<file path="src/rtl/write_back_pipe_if.sv">
// MEM-stage to write-back bus: captured instruction fields in, one registered
// register-file write out.
interface write_back_pipe_if #(
  parameter int XLEN       = 64,
  parameter int REG_ADDR_W = 5
);
  logic                  in_valid;
  logic                  stall;
  logic                  flush;
  logic                  reg_write_in;
  logic [1:0]            wb_sel;
  logic [2:0]            funct3;
  logic [XLEN-1:0]       alu_result;
  logic [XLEN-1:0]       mem_data;
  logic [XLEN-1:0]       pc_plus4;
  logic [XLEN-1:0]       imm;
  logic [REG_ADDR_W-1:0] rd_in;
  logic                  wb_valid;
  logic                  reg_write;
  logic [REG_ADDR_W-1:0] rd;
  logic [XLEN-1:0]       write_data;
  logic                  misalign;

  modport master (
    output in_valid, stall, flush, reg_write_in, wb_sel, funct3,
           alu_result, mem_data, pc_plus4, imm, rd_in,
    input  wb_valid, reg_write, rd, write_data, misalign
  );

  modport slave (
    input  in_valid, stall, flush, reg_write_in, wb_sel, funct3,
           alu_result, mem_data, pc_plus4, imm, rd_in,
    output wb_valid, reg_write, rd, write_data, misalign
  );
endinterface

</file>
<file path="src/rtl/write_back_pipe.sv">
// Registered write-back stage: result select, load align/extend, x0 suppression,
// misalign flag. Define WB_RETIRE_CNT_EN to add the 64-bit retire_count output.
module write_back_pipe #(
  parameter int XLEN       = 64,
  parameter int REG_ADDR_W = 5
) (
  input  logic               clk,
  input  logic               rst,
`ifdef WB_RETIRE_CNT_EN
  output logic [63:0]        retire_count,
`endif
  write_back_pipe_if.slave   bus
);
  localparam int OFF_W = $clog2(XLEN/8);

  logic [OFF_W-1:0]      w_off;
  logic [XLEN-1:0]       w_shifted;
  logic [63:0]           w_sh64;
  logic [63:0]           w_ext64;
  logic [XLEN-1:0]       w_sel_data;
  logic                  w_is_load;
  logic                  w_load_mis;
  logic                  w_live;
  logic                  w_capture;

  logic                  r_wb_valid;
  logic                  r_reg_write;
  logic [REG_ADDR_W-1:0] r_rd;
  logic [XLEN-1:0]       r_write_data;
  logic                  r_misalign;

  assign w_off     = bus.alu_result[OFF_W-1:0];
  assign w_shifted = bus.mem_data >> {w_off, 3'b000};
  // Extending in a 64-bit domain then truncating makes LD/LWU collapse to LW when XLEN=32.
  assign w_sh64    = 64'(w_shifted);
  assign w_is_load = (bus.wb_sel == 2'b01);
  assign w_live    = bus.in_valid & ~bus.flush;
  assign w_capture = bus.flush | ~bus.stall;

  always_comb begin
    w_ext64 = '0;
    case (bus.funct3)
      3'b000:  w_ext64 = {{56{w_sh64[7]}},  w_sh64[7:0]};
      3'b001:  w_ext64 = {{48{w_sh64[15]}}, w_sh64[15:0]};
      3'b010:  w_ext64 = {{32{w_sh64[31]}}, w_sh64[31:0]};
      3'b011:  w_ext64 = w_sh64;
      3'b100:  w_ext64 = {56'b0, w_sh64[7:0]};
      3'b101:  w_ext64 = {48'b0, w_sh64[15:0]};
      3'b110:  w_ext64 = {32'b0, w_sh64[31:0]};
      default: w_ext64 = '0;
    endcase
  end

  always_comb begin
    w_load_mis = 1'b0;
    case (bus.funct3)
      3'b001, 3'b101: w_load_mis = w_off[0];
      3'b010, 3'b110: w_load_mis = (w_off[1:0] != 2'b00);
      3'b011:         w_load_mis = (w_off != '0);
      default:        w_load_mis = 1'b0;
    endcase
  end

  always_comb begin
    w_sel_data = bus.alu_result;
    case (bus.wb_sel)
      2'b00: w_sel_data = bus.alu_result;
      2'b01: w_sel_data = w_ext64[XLEN-1:0];
      2'b10: w_sel_data = bus.pc_plus4;
      2'b11: w_sel_data = bus.imm;
      default: w_sel_data = bus.alu_result;
    endcase
  end

  // Flush forces a capture so the live bits clear even while stalled.
  always_ff @(posedge clk or posedge rst) begin
    if (rst) begin
      r_wb_valid   <= 1'b0;
      r_reg_write  <= 1'b0;
      r_rd         <= '0;
      r_write_data <= '0;
      r_misalign   <= 1'b0;
    end else if (w_capture) begin
      r_wb_valid   <= w_live;
      r_reg_write  <= w_live & bus.reg_write_in & (bus.rd_in != '0);
      r_rd         <= bus.rd_in;
      r_write_data <= w_sel_data;
      r_misalign   <= w_live & w_is_load & w_load_mis;
    end
  end

  assign bus.wb_valid   = r_wb_valid;
  assign bus.reg_write  = r_reg_write;
  assign bus.rd         = r_rd;
  assign bus.write_data = r_write_data;
  assign bus.misalign   = r_misalign;

`ifdef WB_RETIRE_CNT_EN
  logic [63:0] r_retire_count;

  always_ff @(posedge clk or posedge rst) begin
    if (rst)
      r_retire_count <= '0;
    else if (bus.in_valid & ~bus.stall & ~bus.flush)
      r_retire_count <= r_retire_count + 64'd1;
  end

  assign retire_count = r_retire_count;
`endif
endmodule
</file>
<file path="src/flat_wrapper.sv">
// flat-port wrapper written by rule: the top's interface ports become plain ports
module write_back_pipe_flat 
#(
  parameter int XLEN       = 64,
  parameter int REG_ADDR_W = 5
)
  (clk, rst, bus_in_valid, bus_stall, bus_flush, bus_reg_write_in, bus_wb_sel, bus_funct3, bus_alu_result, bus_mem_data, bus_pc_plus4, bus_imm, bus_rd_in, bus_wb_valid, bus_reg_write, bus_rd, bus_write_data, bus_misalign);
  write_back_pipe_if #(.XLEN(XLEN), .REG_ADDR_W(REG_ADDR_W)) bus_i ();
  input  logic clk;
  input  logic rst;
  input wire logic [$bits(bus_i.in_valid)-1:0] bus_in_valid;
  input wire logic [$bits(bus_i.stall)-1:0] bus_stall;
  input wire logic [$bits(bus_i.flush)-1:0] bus_flush;
  input wire logic [$bits(bus_i.reg_write_in)-1:0] bus_reg_write_in;
  input wire logic [$bits(bus_i.wb_sel)-1:0] bus_wb_sel;
  input wire logic [$bits(bus_i.funct3)-1:0] bus_funct3;
  input wire logic [$bits(bus_i.alu_result)-1:0] bus_alu_result;
  input wire logic [$bits(bus_i.mem_data)-1:0] bus_mem_data;
  input wire logic [$bits(bus_i.pc_plus4)-1:0] bus_pc_plus4;
  input wire logic [$bits(bus_i.imm)-1:0] bus_imm;
  input wire logic [$bits(bus_i.rd_in)-1:0] bus_rd_in;
  output wire logic [$bits(bus_i.wb_valid)-1:0] bus_wb_valid;
  output wire logic [$bits(bus_i.reg_write)-1:0] bus_reg_write;
  output wire logic [$bits(bus_i.rd)-1:0] bus_rd;
  output wire logic [$bits(bus_i.write_data)-1:0] bus_write_data;
  output wire logic [$bits(bus_i.misalign)-1:0] bus_misalign;
  assign bus_i.in_valid = bus_in_valid;
  assign bus_i.stall = bus_stall;
  assign bus_i.flush = bus_flush;
  assign bus_i.reg_write_in = bus_reg_write_in;
  assign bus_i.wb_sel = bus_wb_sel;
  assign bus_i.funct3 = bus_funct3;
  assign bus_i.alu_result = bus_alu_result;
  assign bus_i.mem_data = bus_mem_data;
  assign bus_i.pc_plus4 = bus_pc_plus4;
  assign bus_i.imm = bus_imm;
  assign bus_i.rd_in = bus_rd_in;
  assign bus_wb_valid = bus_i.wb_valid;
  assign bus_reg_write = bus_i.reg_write;
  assign bus_rd = bus_i.rd;
  assign bus_write_data = bus_i.write_data;
  assign bus_misalign = bus_i.misalign;
  write_back_pipe #(.XLEN(XLEN), .REG_ADDR_W(REG_ADDR_W)) u_core (.clk(clk), .rst(rst), .bus(bus_i));
endmodule
</file>
<file path="config.mk">
export PLATFORM = ihp-sg13g2
export DESIGN_NAME = write_back_pipe_flat
export DESIGN_NICKNAME = d
export VERILOG_FILES = /design/src/rtl/write_back_pipe_if.sv /design/src/rtl/write_back_pipe.sv /design/src/flat_wrapper.sv
export SDC_FILE = /design/constraint.sdc
export NUM_CORES = 1
export LEC_CHECK = 0
export ABC_AREA = 0
export BUFFER_PORTS_ARGS = -buffer_cell sg13g2_buf_2
export CAP_MARGIN = 20
export CORE_MARGIN = 24
export CORE_UTILIZATION = 54
export DETAILED_ROUTE_END_ITERATION = 8
export GPL_ROUTABILITY_DRIVEN = 0
export PLACE_DENSITY_LB_ADDON = 0.12
export SETUP_SLACK_MARGIN = 0.2
export SLEW_MARGIN = 20
export SYNTH_ARGS = -nofsm -noshare
export SYNTH_HDL_FRONTEND = slang
export SYNTH_SLANG_ARGS = --single-unit
</file>
<file path="constraint.sdc">
create_clock -name clk -period 4.6 [get_ports clk]
set_clock_uncertainty 0.15 [all_clocks]
set_input_delay 0 -clock clk [delete_from_list [all_inputs] [get_ports clk]]
set_output_delay 0 -clock clk [all_outputs]
set_load 0.02 [all_outputs]
</file>
# ---- Yosys cells after proc, flatten, opt, wreduce, memory -nomap -nowiden
# Cells that the tools add are included.
# W data, S select, Z words.
dict set report classes {
  addsub 0
  multipliers 0
  div_mod_pow 0
  magnitude_cmp 0
  n_eq_ne 9
  shifts 1
  mux 3
  n_bitwise 8
  n_reduce_logical 7
}
# op count
set ops {}
lappend ops {{$pmux W64 S7} 1}
lappend ops {{$pmux W64 S4} 1}
lappend ops {{$shr A64 B6 Y64} 1}
lappend ops {{$eq A3 B3 Y1 const B} 3}
lappend ops {{$eq A3 B2 Y1 const B} 2}
lappend ops {{$and A1 B1 Y1} 5}
lappend ops {{$reduce_bool A5 Y1} 1}
lappend ops {{$eq A2 B2 Y1 const B} 2}
lappend ops {{$reduce_or A2 Y1} 2}
lappend ops {{$eq A3 B1 Y1 const B} 1}
lappend ops {{$logic_not A3 Y1} 1}
lappend ops {{$pmux W1 S3} 1}
lappend ops {{$reduce_bool A3 Y1} 1}
lappend ops {{$eq A2 B1 Y1 const B} 1}
lappend ops {{$logic_not A2 Y1} 1}
lappend ops {{$not A1 Y1} 2}
lappend ops {{$reduce_bool A2 Y1} 1}
lappend ops {{$or A1 B1 Y1} 1}
dict set report word_totals {
  reg_bits 72
  latchBits 0
  ram_bits 0
  rom_bits 0
  in_bits 272
  out_inout_bits 72
  wordCells 33
  memories 0
}

# ---- Longest topological paths before layout
# Gate-level depths: netlist of run 1.
dict set report logic_depth {
  word_depth 4
  ltp_mapped 9
  depth_no_buf 5
}

# ---- Least setup slack after synthesis of run 1
# No wires, ideal clock.
dict set report synth_timing {
  kind {input-to-reg}
  startpoint {input bus_alu_result[1]}
  endpoint {register u_core.r_write_data[42], in the netlist u_core.bus.write_data[42]}
  setup_time_ns 0.125
  arrival_time_ns 0.959
  t_required_ns 4.325
  path_slack_ns 3.366
  cell_stages 8
  path_buffers 4
  path_cell_list {buf_8 > buf_16 > mux2_1 > mux4_1 > a221oi_1 > buf_8 > buf_16 > o21ai_1}
}
dict set report synth_via {
  elab_chain_cells 3
}
# item line_no
set synth_rtl {}
lappend synth_rtl {{start, declared} flat_wrapper.sv:17} ;# input wire logic [$bits(bus_i.alu_result)-1:0] bus_alu_result;
lappend synth_rtl {{$shr A64 B6 Y64} write_back_pipe.sv:33} ;# assign w_shifted = bus.mem_data >> {w_off, 3'b000};
lappend synth_rtl {{$pmux W64 S7} write_back_pipe.sv:42} ;# case (bus.funct3)
lappend synth_rtl {{$pmux W64 S4} write_back_pipe.sv:66} ;# case (bus.wb_sel)
lappend synth_rtl {{end signal, assigned} write_back_pipe.sv:87} ;# r_write_data <= w_sel_data;
lappend synth_rtl {{end, declared} write_back_pipe.sv:29} ;# logic [XLEN-1:0] r_write_data;
# No other way between the ends.
# A chain may end at the register's enable or synchronous reset.

# ---- Worst setup path after layout of run 1
dict set report layout_timing {
  startpoint {input bus_wb_sel[1]}
  endpoint {register u_core.r_write_data[20], in the netlist u_core.bus.write_data[20]}
}
dict set report layout_via {
  elab_chain_cells 2
  elab_cells_between_ends 5
  cone_classes {3 x eq/ne; 1 x mux; 1 x reduce/logical}
}
# item line_no
set layout_rtl {}
lappend layout_rtl {{start, declared} flat_wrapper.sv:15} ;# input wire logic [$bits(bus_i.wb_sel)-1:0] bus_wb_sel;
lappend layout_rtl {{$eq A2 B2 Y1 (tied with other cells)} write_back_pipe.sv:66}
lappend layout_rtl {{$pmux W64 S4 (*)} write_back_pipe.sv:66}
# Every way passes the cells marked *; elsewhere a longest branch is shown, timed or not.

==> flow_metrics.env, run 1 <==
export IMPL_nWellTaps=0
export IMPL_synth_ff_type="dfrbpq_1"
export IMPL_fin_total_pwr_uw=2372
export IMPL_cts_repair_resized=0
export IMPL_reg2reg_to="u_core.bus.write_data[61]$_DFFE_PP0P_"
export IMPL_hp_start="bus_pc_plus4[16]"
export IMPL_antenna_found_initial=0
export IMPL_mostFrequentLayoutCell="buf_2"
export IMPL_internal_power_uw=1819
export IMPL_critical_path_most_common_cell="buf_1"
export IMPL_setup_tns_ps=0
export IMPL_dr_pass1_iters=5
export IMPL_power_frac_clock=0.316
export IMPL_instances_no_fill=1292
export IMPL_ff_latch_area_sq_um=3527
export IMPL_crit_type="in -> reg"
export IMPL_worst_hold_slack_ps=17.32
export IMPL_powerDensity_nw_per_um2=130.2
export IMPL_slew_viol_final=0
export IMPL_leakagePower_uw=0.3902
export IMPL_ff2ff_path_depth=4
export IMPL_diodes=0
export IMPL_postCtsSetupBuffers=0
export IMPL_clockBufferDepth=2
export IMPL_drcViolationCount=0
export IMPL_ant_nets=0
export IMPL_fin_crit_ps=2692
export IMPL_power_switching_uw=552.9
export IMPL_violations="fanout limit"
export IMPL_crit_arrival_ps=2730
export IMPL_fillers=675
export IMPL_grt_util_all_layers=0.1553
export IMPL_syn2layout_area_growth_pct=55.01
export IMPL_synth_nets=1006
export IMPL_reg2reg_from="u_core.bus.write_data[61]$_DFFE_PP0P_"
export IMPL_synth_area_sq_um=11750
export IMPL_startpoint_type="input port"
export IMPL_clk_pin_slew_ps=30
export IMPL_multi_input_area_sq_um=7181
export IMPL_required_ps=4630
export IMPL_grt_pass1_vias=8445
export IMPL_worst_pin_slew_ps=797.3
export IMPL_yosysWarnings=1
export IMPL_drt_wl_total_mm=46.08
export IMPL_grt_first_pass_wirelength_mm=66.61
export IMPL_ys_types=26
export IMPL_final_area_sq_um=18220
export IMPL_max_freq_mhz=371.5
export IMPL_ctsHtreeMaxLevel=4
export IMPL_final_cell_mix="buf_2 (343), dlygate4sd3_1 (165), mux2_1 (133)"
export IMPL_combPwrFrac=0.278
export IMPL_path_cells="buf_2 -> buf_1 -> buf_1 -> buf_1 -> buf_1 -> buf_1 -> mux2_1 -> nand2b_1 -> o21ai_1 -> dlygate4sd3_1 -> a221oi_1 -> dlygate4sd3_1"
export IMPL_cp_max_fo=8
export IMPL_placed_area_sq_um=14730
export IMPL_timing_critical_path_buf_inv=8
export IMPL_r2r_setup_slack_ps=3060
export IMPL_grt_max_degree=17
export IMPL_die_x_microns=195.5
export IMPL_slowest_stage="dlygate4sd3_1"
export IMPL_wl_per_cell_microns=35.66
export IMPL_nets=1558
export IMPL_hpwlAfterDp_mm=34.21
export IMPL_min_path_cells=5
export IMPL_finalSetupViolations=0
export IMPL_first_iter_violations=826
export IMPL_synth_seq_cells=72
export IMPL_ys_seq_area_frac=0.3002
export IMPL_syn_instance_count=734
export IMPL_status="complete, but fails checks"
export IMPL_vdd_drop_max_v=0.003215
export IMPL_max_cap_viol_count=0
export IMPL_crit_family="buffers and inverters"
export IMPL_cts_root_buf="buf_8"
export IMPL_dp_cells=1102
export IMPL_die_area_sq_um=38230
export IMPL_worstSkewPairLatency_ps=290
export IMPL_hold_buffers=165
export IMPL_critPathCaptureType="flip-flop"
export IMPL_drv_fanout=1
export IMPL_max_stage_delay_ps=420
export IMPL_viasPerCell=6.650
export IMPL_core_area_sq_um=21170
export IMPL_start_util=0.5552
export IMPL_port_buffers=343
export IMPL_pin_count=344
export IMPL_vias=8592
export IMPL_hp_class="in -> reg"
export IMPL_slew_headroom=0.6820
export IMPL_rows=38
export IMPL_hold_end="u_core.bus.write_data[16]$_DFFE_PP0P_"
export IMPL_clock_sinks=72
export IMPL_rsz0062_at_grt="false"
export IMPL_final_period_utilization=0.5851
export IMPL_layout_drive_gt1_share=0.2810
export IMPL_cts_inserted_buffers=17
export IMPL_syn_avg_cell_area_sq_um=16.01
export IMPL_finalHoldViolations=0
export IMPL_switching_share=0.2331
export IMPL_cts_tree="done"
export IMPL_pwr_share_seq=0.406
export IMPL_die_h_microns=195.5
export IMPL_grt_ovfl_total=0
==> through the flow <==
stage | setup WS [ps] | util
after floorplan | 2988 | -
after global placement | 2522 | 0.6959
after detailed placement | 2466 | 0.6959
after CTS | 2085 | 0.8606
after global routing | 1807 | 0.8606
final | 1908 | 0.8606
==> Yosys cell counts, types with 3 or more instances <==
| library cell | number | area [sq um] |
|---|---|---|
| and2_1 | 21 | 190.5 |
| inv_1 | 23 | 125.2 |
| nand2_1 | 31 | 225.0 |
| a22oi_1 | 64 | 694.3 |
| nor2_1 | 57 | 413.7 |
| a21oi_1 | 26 | 235.9 |
| nor2b_1 | 16 | 145.2 |
| nand2b_1 | 27 | 244.9 |
| a21o_1 | 8 | 101.6 |
| mux2_1 | 133 | 2413 |
| buf_4 | 6 | 87.09 |
| buf_16 | 4 | 181.4 |
| nand3_1 | 6 | 54.43 |
| buf_2 | 21 | 190.5 |
| dfrbpq_1 | 72 | 3527 |
| a221oi_1 | 81 | 1176 |
| o21ai_1 | 55 | 499.0 |
| buf_1 | 45 | 326.6 |
| nor4_1 | 3 | 32.66 |
| mux4_1 | 17 | 647.7 |
| buf_8 | 5 | 117.9 |
| nor3_1 | 8 | 72.58 |
==> state kept, by name (all words and copies together), names as in the netlist <==
signal,flops
u_core.bus.write_data,64
u_core.bus.misalign,1
u_core.bus.reg_write,1
u_core.bus.wb_valid,1
u_core.bus.rd,5
==> worst min-delay path, cell delays in order <==
cell      delay, ps
buf_2            50
mux2_1           90
a22oi_1          80
and2_1           80
a221oi_1        100
==> final cells by class <==
type | instances | share of cell area
multi-input combinational | 556 | 0.3942
timing repair buffer | 614 | 0.3610
sequential | 72 | 0.1936
clock buffer | 17 | 0.04114
inverter | 25 | 0.007669
clock inverter | 8 | 0.002390
==> kinds of logic after synthesis <==
logic type      share of synthesized area
buf+inv                           0.08879
flops                              0.3002
simple gates                       0.1201
compound gates                     0.2303
mux                                0.2605
==> metal layers <==
metal	GRT usage	vias to the layer above	wire length, microns
Metal1	-	3983	-
Metal2	0.3842	4090	21750
Metal3	0.2435	513	20710
Metal4	0.01008	6	3590
Metal5	0	-	31
==> power groups by stage <==
stage	Sequential [uW]	Clock [uW]	Combinational (uW)
global placement	963	0	504
finish	962	750	660
floorplan	1010	0	262
detailed placement	965	0	509
CTS	959	753	637
global route	966	781	701
==> worst max path at each step <==
stage                           start                                    end  slack, ps  depth (start not counted)
finish                  bus_wb_sel[1]  u_core.bus.write_data[20]$_DFFE_PP0P_       1910                         12
global route            bus_wb_sel[1]  u_core.bus.write_data[20]$_DFFE_PP0P_       1810                         12
CTS                     bus_wb_sel[1]  u_core.bus.write_data[19]$_DFFE_PP0P_       2090                         12
detailed placement      bus_wb_sel[1]  u_core.bus.write_data[21]$_DFFE_PP0P_       2470                          9
global placement    bus_alu_result[1]  u_core.bus.write_data[34]$_DFFE_PP0P_       2520                          9
floorplan                         rst        u_core.bus.misalign$_DFFE_PP0P_       2990                          1
No activity file was read; power rests on OpenSTA's default activity.
==> inputs of run 2 (changes only) <==
- ABC_AREA: 0 -> 1
- CORE_UTILIZATION: 54 -> 46
- clock period: 4.6 -> 2.2 ns (I/O delays scaled with it)
==> flow_metrics.env, run 2 <==
export IMPL_vdd_drop_max_v=0.007306
export IMPL_netlist_top_cell_by_area="dfrbpq_1"
export IMPL_clock_sinks=72
export IMPL_synth_ff_type="dfrbpq_1"
export IMPL_critical_path_most_common_cell="buf_2"
export IMPL_grt_first_pass_wirelength_mm=71.19
export IMPL_violations="fanout limit"
export IMPL_crit_family="buffers and inverters"
export IMPL_cp_max_fo=8
export IMPL_ys_seq_area_frac=0.2920
export IMPL_cts_tree="done"
export IMPL_drv_fanout=1
export IMPL_netlist_top_cells_count="nand2_1 (246), nand3_1 (100), nand2_2 (97), a21oi_1 (93), o21ai_1 (74)"
export IMPL_worstSkewPairLatency_ps=300
export IMPL_port_buffers=343
export IMPL_slew_headroom=0.8707
export IMPL_combPwrFrac=0.282
export IMPL_fillers=1157
export IMPL_status="complete, but fails checks"
export IMPL_slew_viol_final=0
export IMPL_max_cap_viol_count=0
export IMPL_final_cell_mix="buf_2 (358), nand2_1 (246), dlygate4sd3_1 (202)"
export IMPL_syn_instance_count=1004
export IMPL_startpoint_type="input port"
export IMPL_grt_use_metal2=0.3624
export IMPL_die_h_microns=210.1
export IMPL_netlist_area_leader_share=0.2920
export IMPL_drcViolationCount=0
export IMPL_mostFrequentLayoutCell="buf_2"
export IMPL_max_freq_mhz=495.1
export IMPL_syn_avg_cell_area_sq_um=12.03
export IMPL_switching_share=0.2436
export IMPL_viasPerCell=6.048
export IMPL_ff_latch_area_sq_um=3527
export IMPL_yosys_top_cells_area="dfrbpq_1 (29%), nand2_1 (15%), nand2_2 (8.7%), nand3_1 (7.5%), a21oi_1 (7.0%)"
export IMPL_antenna_found_initial=0
export IMPL_synth_nets=1276
export IMPL_dr_pass1_iters=4
export IMPL_ant_nets=0
export IMPL_use_metal4=0.004332
export IMPL_finalSetupViolations=0
export IMPL_layout_drive_gt1_share=0.2992
export IMPL_nWellTaps=0
export IMPL_ctsHtreeMaxLevel=4
export IMPL_max_stage_delay_ps=420
export IMPL_placed_area_sq_um=15290
export IMPL_final_area_sq_um=19400
export IMPL_path_cells="buf_2 -> buf_2 -> buf_2 -> buf_2 -> buf_2 -> a21oi_1 -> o21ai_1 -> nor2_1 -> nor3_1 -> dlygate4sd3_1 -> a22oi_1 -> dlygate4sd3_1"
export IMPL_syn2layout_area_growth_pct=60.58
export IMPL_grt_ovfl_total=0
export IMPL_diodes=0
export IMPL_hpwlAfterDp_mm=36.49
export IMPL_rows=42
export IMPL_final_period_utilization=0.9182
export IMPL_rsz0062_at_grt="true"
export IMPL_nets=1887
export IMPL_worst_pin_slew_ps=324.3
export IMPL_powerDensity_nw_per_um2=254.9
export IMPL_power_frac_clock=0.315
export IMPL_grt_util_all_layers=0.1419
export IMPL_core_area_sq_um=25680
export IMPL_yosysWarnings=1
export IMPL_start_util=0.4705
export IMPL_required_ps=2230
export IMPL_grt_busiest_layer="Metal2"
export IMPL_largest_register_ffs=64
export IMPL_cts_inserted_buffers=17
export IMPL_synth_seq_cells=72
export IMPL_pin_count=344
export IMPL_clk_pin_slew_ps=30
export IMPL_metal3_usage=0.2172
export IMPL_grt_pass1_vias=9683
export IMPL_setup_tns_ps=0
export IMPL_crit_type="in -> reg"
export IMPL_ys_types=29
export IMPL_vias=9803
export IMPL_internal_power_uw=3739
export IMPL_die_x_microns=210.1
export IMPL_first_iter_violations=683
export IMPL_timing_critical_path_buf_inv=7
export IMPL_multi_input_area_sq_um=7417
export IMPL_cts_root_buf="buf_8"
export IMPL_synth_area_sq_um=12080
export IMPL_finalHoldViolations=0
export IMPL_hp_class="in -> reg"
export IMPL_critPathCaptureType="flip-flop"
export IMPL_leakagePower_uw=0.5832
export IMPL_drt_wl_total_mm=49.23
export IMPL_power_switching_uw=1205
export IMPL_wl_per_cell_microns=30.37
export IMPL_fin_crit_ps=2020
export IMPL_crit_arrival_ps=2050
export IMPL_slowest_stage="dlygate4sd3_1"
export IMPL_yosysMostFrequentCell="nand2_1"
export IMPL_clockBufferDepth=2
export IMPL_die_area_sq_um=44130
export IMPL_grt_max_degree=17
export IMPL_pwr_share_seq=0.403
-- run 2: cell count changes in the layout (fill, tap and decap cells not counted), sizes merged, moves of 19 or more --
cell         previous run  this run
dlygate4sd3           165       202
buf                   466       488
a21oi                  26        93
nand2                  31       343
nand3                   6       100
a21o                    8        32
mux2                  133        10
a221oi                 81        24
a22oi                  64        42
o21ai                  55        74
-- run 2: final cells by class --
| class | count | share of cell area |
|---|---|---|
| Multi-Input combinational cell | 808 | 0.3823 |
| Timing Repair Buffer | 673 | 0.3814 |
| Sequential cell | 72 | 0.1818 |
| Clock buffer | 17 | 0.03862 |
| Inverter | 43 | 0.01365 |
| Clock inverter | 8 | 0.002244 |
-- run 2: tightest hold or removal path, delay by kind of cell --
| family | cells | cell delay [ps] |
|---|---|---|
| buf+inv | 1 | 70 |
| simple gates | 7 | 360 |
-- run 2: per-stage QoR --
step / cells / hold slack (ps) / utilization / worst slack, ps / total power, uW
5_1_grt: 1621 / 24.99 / 0.7555 / 112.7 / 5125
3_5_place_dp: 1394 / 41.85 / 0.5952 / 405.8 / 3031
2_1_floorplan: 1004 / -46.88 / - / 587.7 / 2576
3_3_place_gp: 1394 / 42.47 / 0.5952 / 458.0 / 3021
6_report: 1621 / 21.89 / 0.7555 / 180.0 / 4945
4_1_cts: 1614 / 1.194 / 0.7501 / 232.4 / 4891
-- run 2: logic make-up after synthesis --
group                  share of synthesized area
AO/OA/AOI/OAI                             0.2256
AND/OR/NAND/NOR                           0.3723
flip-flops                                0.2920
multiplexers                             0.01502
buffers and inverters                    0.09507
-- run 2: power groups by stage --
stage	registers, uW	clock network [uW]	logic, uW
2_1_floorplan	2080	0	491
3_3_place_gp	1990	0	1030
3_5_place_dp	2000	0	1030
4_1_cts	1990	1570	1330
5_1_grt	2000	1640	1490
6_report	1990	1560	1390
-- run 2: path summary, 6_finish.rpt --
check | from | endpoint | slack (ps) | cells after the start
min in group asynchronous | rst | u_core.bus.reg_write$_DFFE_PP0P_ | 300 | 3
hold / removal | bus_mem_data[55] | u_core.bus.write_data[55]$_DFFE_PP0P_ | 20 | 8
hold reg to reg | u_core.bus.write_data[18]$_DFFE_PP0P_ | u_core.bus.write_data[18]$_DFFE_PP0P_ | 150 | 2
setup reg to reg | u_core.bus.write_data[49]$_DFFE_PP0P_ | u_core.bus.write_data[49]$_DFFE_PP0P_ | 1180 | 3
setup / recovery | bus_alu_result[0] | u_core.bus.write_data[1]$_DFFE_PP0P_ | 180 | 12
max in group asynchronous | rst | u_core.bus.wb_valid$_DFFE_PP0P_ | 1090 | 5
-- run 2: what timing repair did --
item	CTS	global route
endpoints found under the setup margin	0	10
setup buffers	0	0
resized for setup	0	10
endpoints found under the hold margin	75	17
hold buffers	195	7
-- run 2: routing by layer --
layer,vias up,routed length (microns)
Metal1,4687,-
Metal2,4669,24830
Metal3,441,21290
Metal4,6,3078
Metal5,-,21
==> inputs of run 3 (changes only) <==
- ABC_AREA: 1 -> unset
- CORE_UTILIZATION: 46 -> 40
==> flow_metrics.env, run 3 (same netlist as run 1, synthesis figures left out) <==
export IMPL_status="complete, but fails checks"
export IMPL_violations="fanout limit"
export IMPL_fillers=1430
export IMPL_crit_arrival_ps=1940
export IMPL_final_period_utilization=0.8643
export IMPL_antenna_found_initial=0
export IMPL_max_cap_viol_count=0
export IMPL_ctsHtreeMaxLevel=4
export IMPL_powerDensity_nw_per_um2=267.1
export IMPL_use_metal4=0.0001830
export IMPL_slew_headroom=0.8581
export IMPL_pin_count=344
export IMPL_drv_fanout=1
export IMPL_instances_no_fill=1325
export IMPL_startpoint_type="input port"
export IMPL_path_cells="buf_2 -> buf_1 -> buf_1 -> nand2_1 -> buf_1 -> o21ai_1 -> dlygate4sd3_1 -> a221oi_1 -> dlygate4sd3_1"
export IMPL_grt_use_metal2=0.2984
export IMPL_dr_wl_metal4_mm=1.465
export IMPL_grt_max_degree=17
export IMPL_hp_class="in -> reg"
export IMPL_vias=8150
export IMPL_clockBufferDepth=2
export IMPL_hpwlAfterDp_mm=37.35
export IMPL_final_cell_mix="buf_2 (354), dlygate4sd3_1 (182), mux2_1 (133)"
export IMPL_viasPerCell=6.151
export IMPL_grt_util_all_layers=0.1245
export IMPL_clk_pin_slew_ps=30
export IMPL_hp_start="bus_wb_sel[0]"
export IMPL_grt_busiest_layer="Metal2"
export IMPL_rsz0062_at_grt="false"
export IMPL_largest_register_ffs=64
export IMPL_worst_pin_slew_ps=355.7
export IMPL_drt_wl_total_mm=46.57
export IMPL_slowest_stage="dlygate4sd3_1"
export IMPL_cp_max_fo=8
export IMPL_finalHoldViolations=0
export IMPL_critPathCaptureType="flip-flop"
export IMPL_drcViolationCount=0
export IMPL_fin_crit_ps=1901
export IMPL_wl_metal2_mm=23.29
export IMPL_cts_root_buf="buf_8"
export IMPL_critical_path_most_common_cell="buf_1"
export IMPL_vdd_drop_max_v=0.003966
export IMPL_syn2layout_area_growth_pct=58.85
export IMPL_slew_viol_final=0
export IMPL_die_h_microns=219.4
export IMPL_wl_per_cell_microns=35.15
export IMPL_leakagePower_uw=0.7871
export IMPL_first_iter_violations=491
export IMPL_grt_pass1_vias=8367
export IMPL_crit_type="in -> reg"
export IMPL_mostFrequentLayoutCell="buf_2"
export IMPL_rows=44
export IMPL_required_ps=2240
export IMPL_setup_tns_ps=0
export IMPL_worstSkewPairLatency_ps=300
export IMPL_r2r_setup_slack_ps=1100
export IMPL_clock_sinks=72
export IMPL_start_util=0.4123
export IMPL_port_buffers=343
export IMPL_finalSetupViolations=0
export IMPL_reg2reg_from="u_core.bus.write_data[46]$_DFFE_PP0P_"
export IMPL_grt_ovfl_total=0
export IMPL_dp_cells=1117
export IMPL_cp_startpoint="bus_wb_sel[1]"
export IMPL_core_area_sq_um=28500
export IMPL_metal3_usage=0.2086
export IMPL_max_freq_mhz=525.9
export IMPL_cts_inserted_buffers=17
export IMPL_dr_pass1_iters=5
export IMPL_dr_wl_metal3_mm=21.82
export IMPL_cts_tree="done"
export IMPL_diodes=0
export IMPL_die_x_microns=219.4
export IMPL_die_area_sq_um=48140
export IMPL_max_stage_delay_ps=410
export IMPL_ant_nets=0
export IMPL_layout_drive_gt1_share=0.2853
export IMPL_grt_first_pass_wirelength_mm=65.50
export IMPL_nets=1591
export IMPL_nWellTaps=0
## run 3: changes by cell type in the layout (fill, tap and decap cells not counted), sizes merged, moves of 20 or more
cell	change
nand2	-312
mux2	+123
nand3	-94
a21oi	-67
a221oi	+57
a21o	-24
a22oi	+22
dlygate4sd3	-20
## run 3: what timing repair did
item                       4_1_cts  5_1_grt
setup endpoints to repair        0       18
setup buffers                    0        1
hold buffers                   172       10
resized for setup                0        2
hold endpoints to repair        73        7
## run 3: worst max-delay path: cells and delay by family
kind | cells | cell delay, ps
and+or+nand+nor | 1 | 170
AOI/OAI and AO/OA | 2 | 220
buffers and inverters | 6 | 1550
## run 3: layer usage
metal	vias up	share of wire
Metal2	3876	0.50
Metal3	229	0.47
Metal1	4045	-
Metal4	0	0.031
Metal5	-	0
## run 3: path summary, 6_finish.rpt
check,endpoint,depth (start not counted)
min reg2reg,u_core.bus.write_data[11]$_DFFE_PP0P_,2
max reg2reg,u_core.bus.write_data[46]$_DFFE_PP0P_,5
min,u_core.bus.write_data[38]$_DFFE_PP0P_,6
min in group asynchronous,u_core.bus.write_data[0]$_DFFE_PP0P_,3
max in group asynchronous,u_core.bus.write_data[8]$_DFFE_PP0P_,5
max,u_core.bus.write_data[26]$_DFFE_PP0P_,9
## run 3: power by group
part           internal (uW)  switching (uW)
Sequential              1950            56.9
Clock                   1100             476
Combinational            774             626
Total                   3830            1160
## run 3: layout make-up
type	count	area, sq um	share of cell area
flip-flops and latches	72	3527	0.1889
multi-input cells	556	7196	0.3855
inverters	25	139.7	0.007484
clock inverters	8	43.55	0.002333
repair buffers	647	7013	0.3756
clock buffers	17	749.3	0.04014
## run 3: stage by stage
stage               utilization  total power, uW  instance area, sq um  worst slack [ps]  hold slack [ps]
finish                   0.6550             4987                 18670             298.5            38.93
global placement         0.5221             3114                 14880             524.5          -0.5319
detailed placement       0.5221             3119                 14880             472.1            2.784
floorplan                     -             2656                 11750             587.7           -97.28
global route             0.6550             5185                 18670             208.0            1.921
CTS                      0.6485             4963                 18480             213.0           0.3899
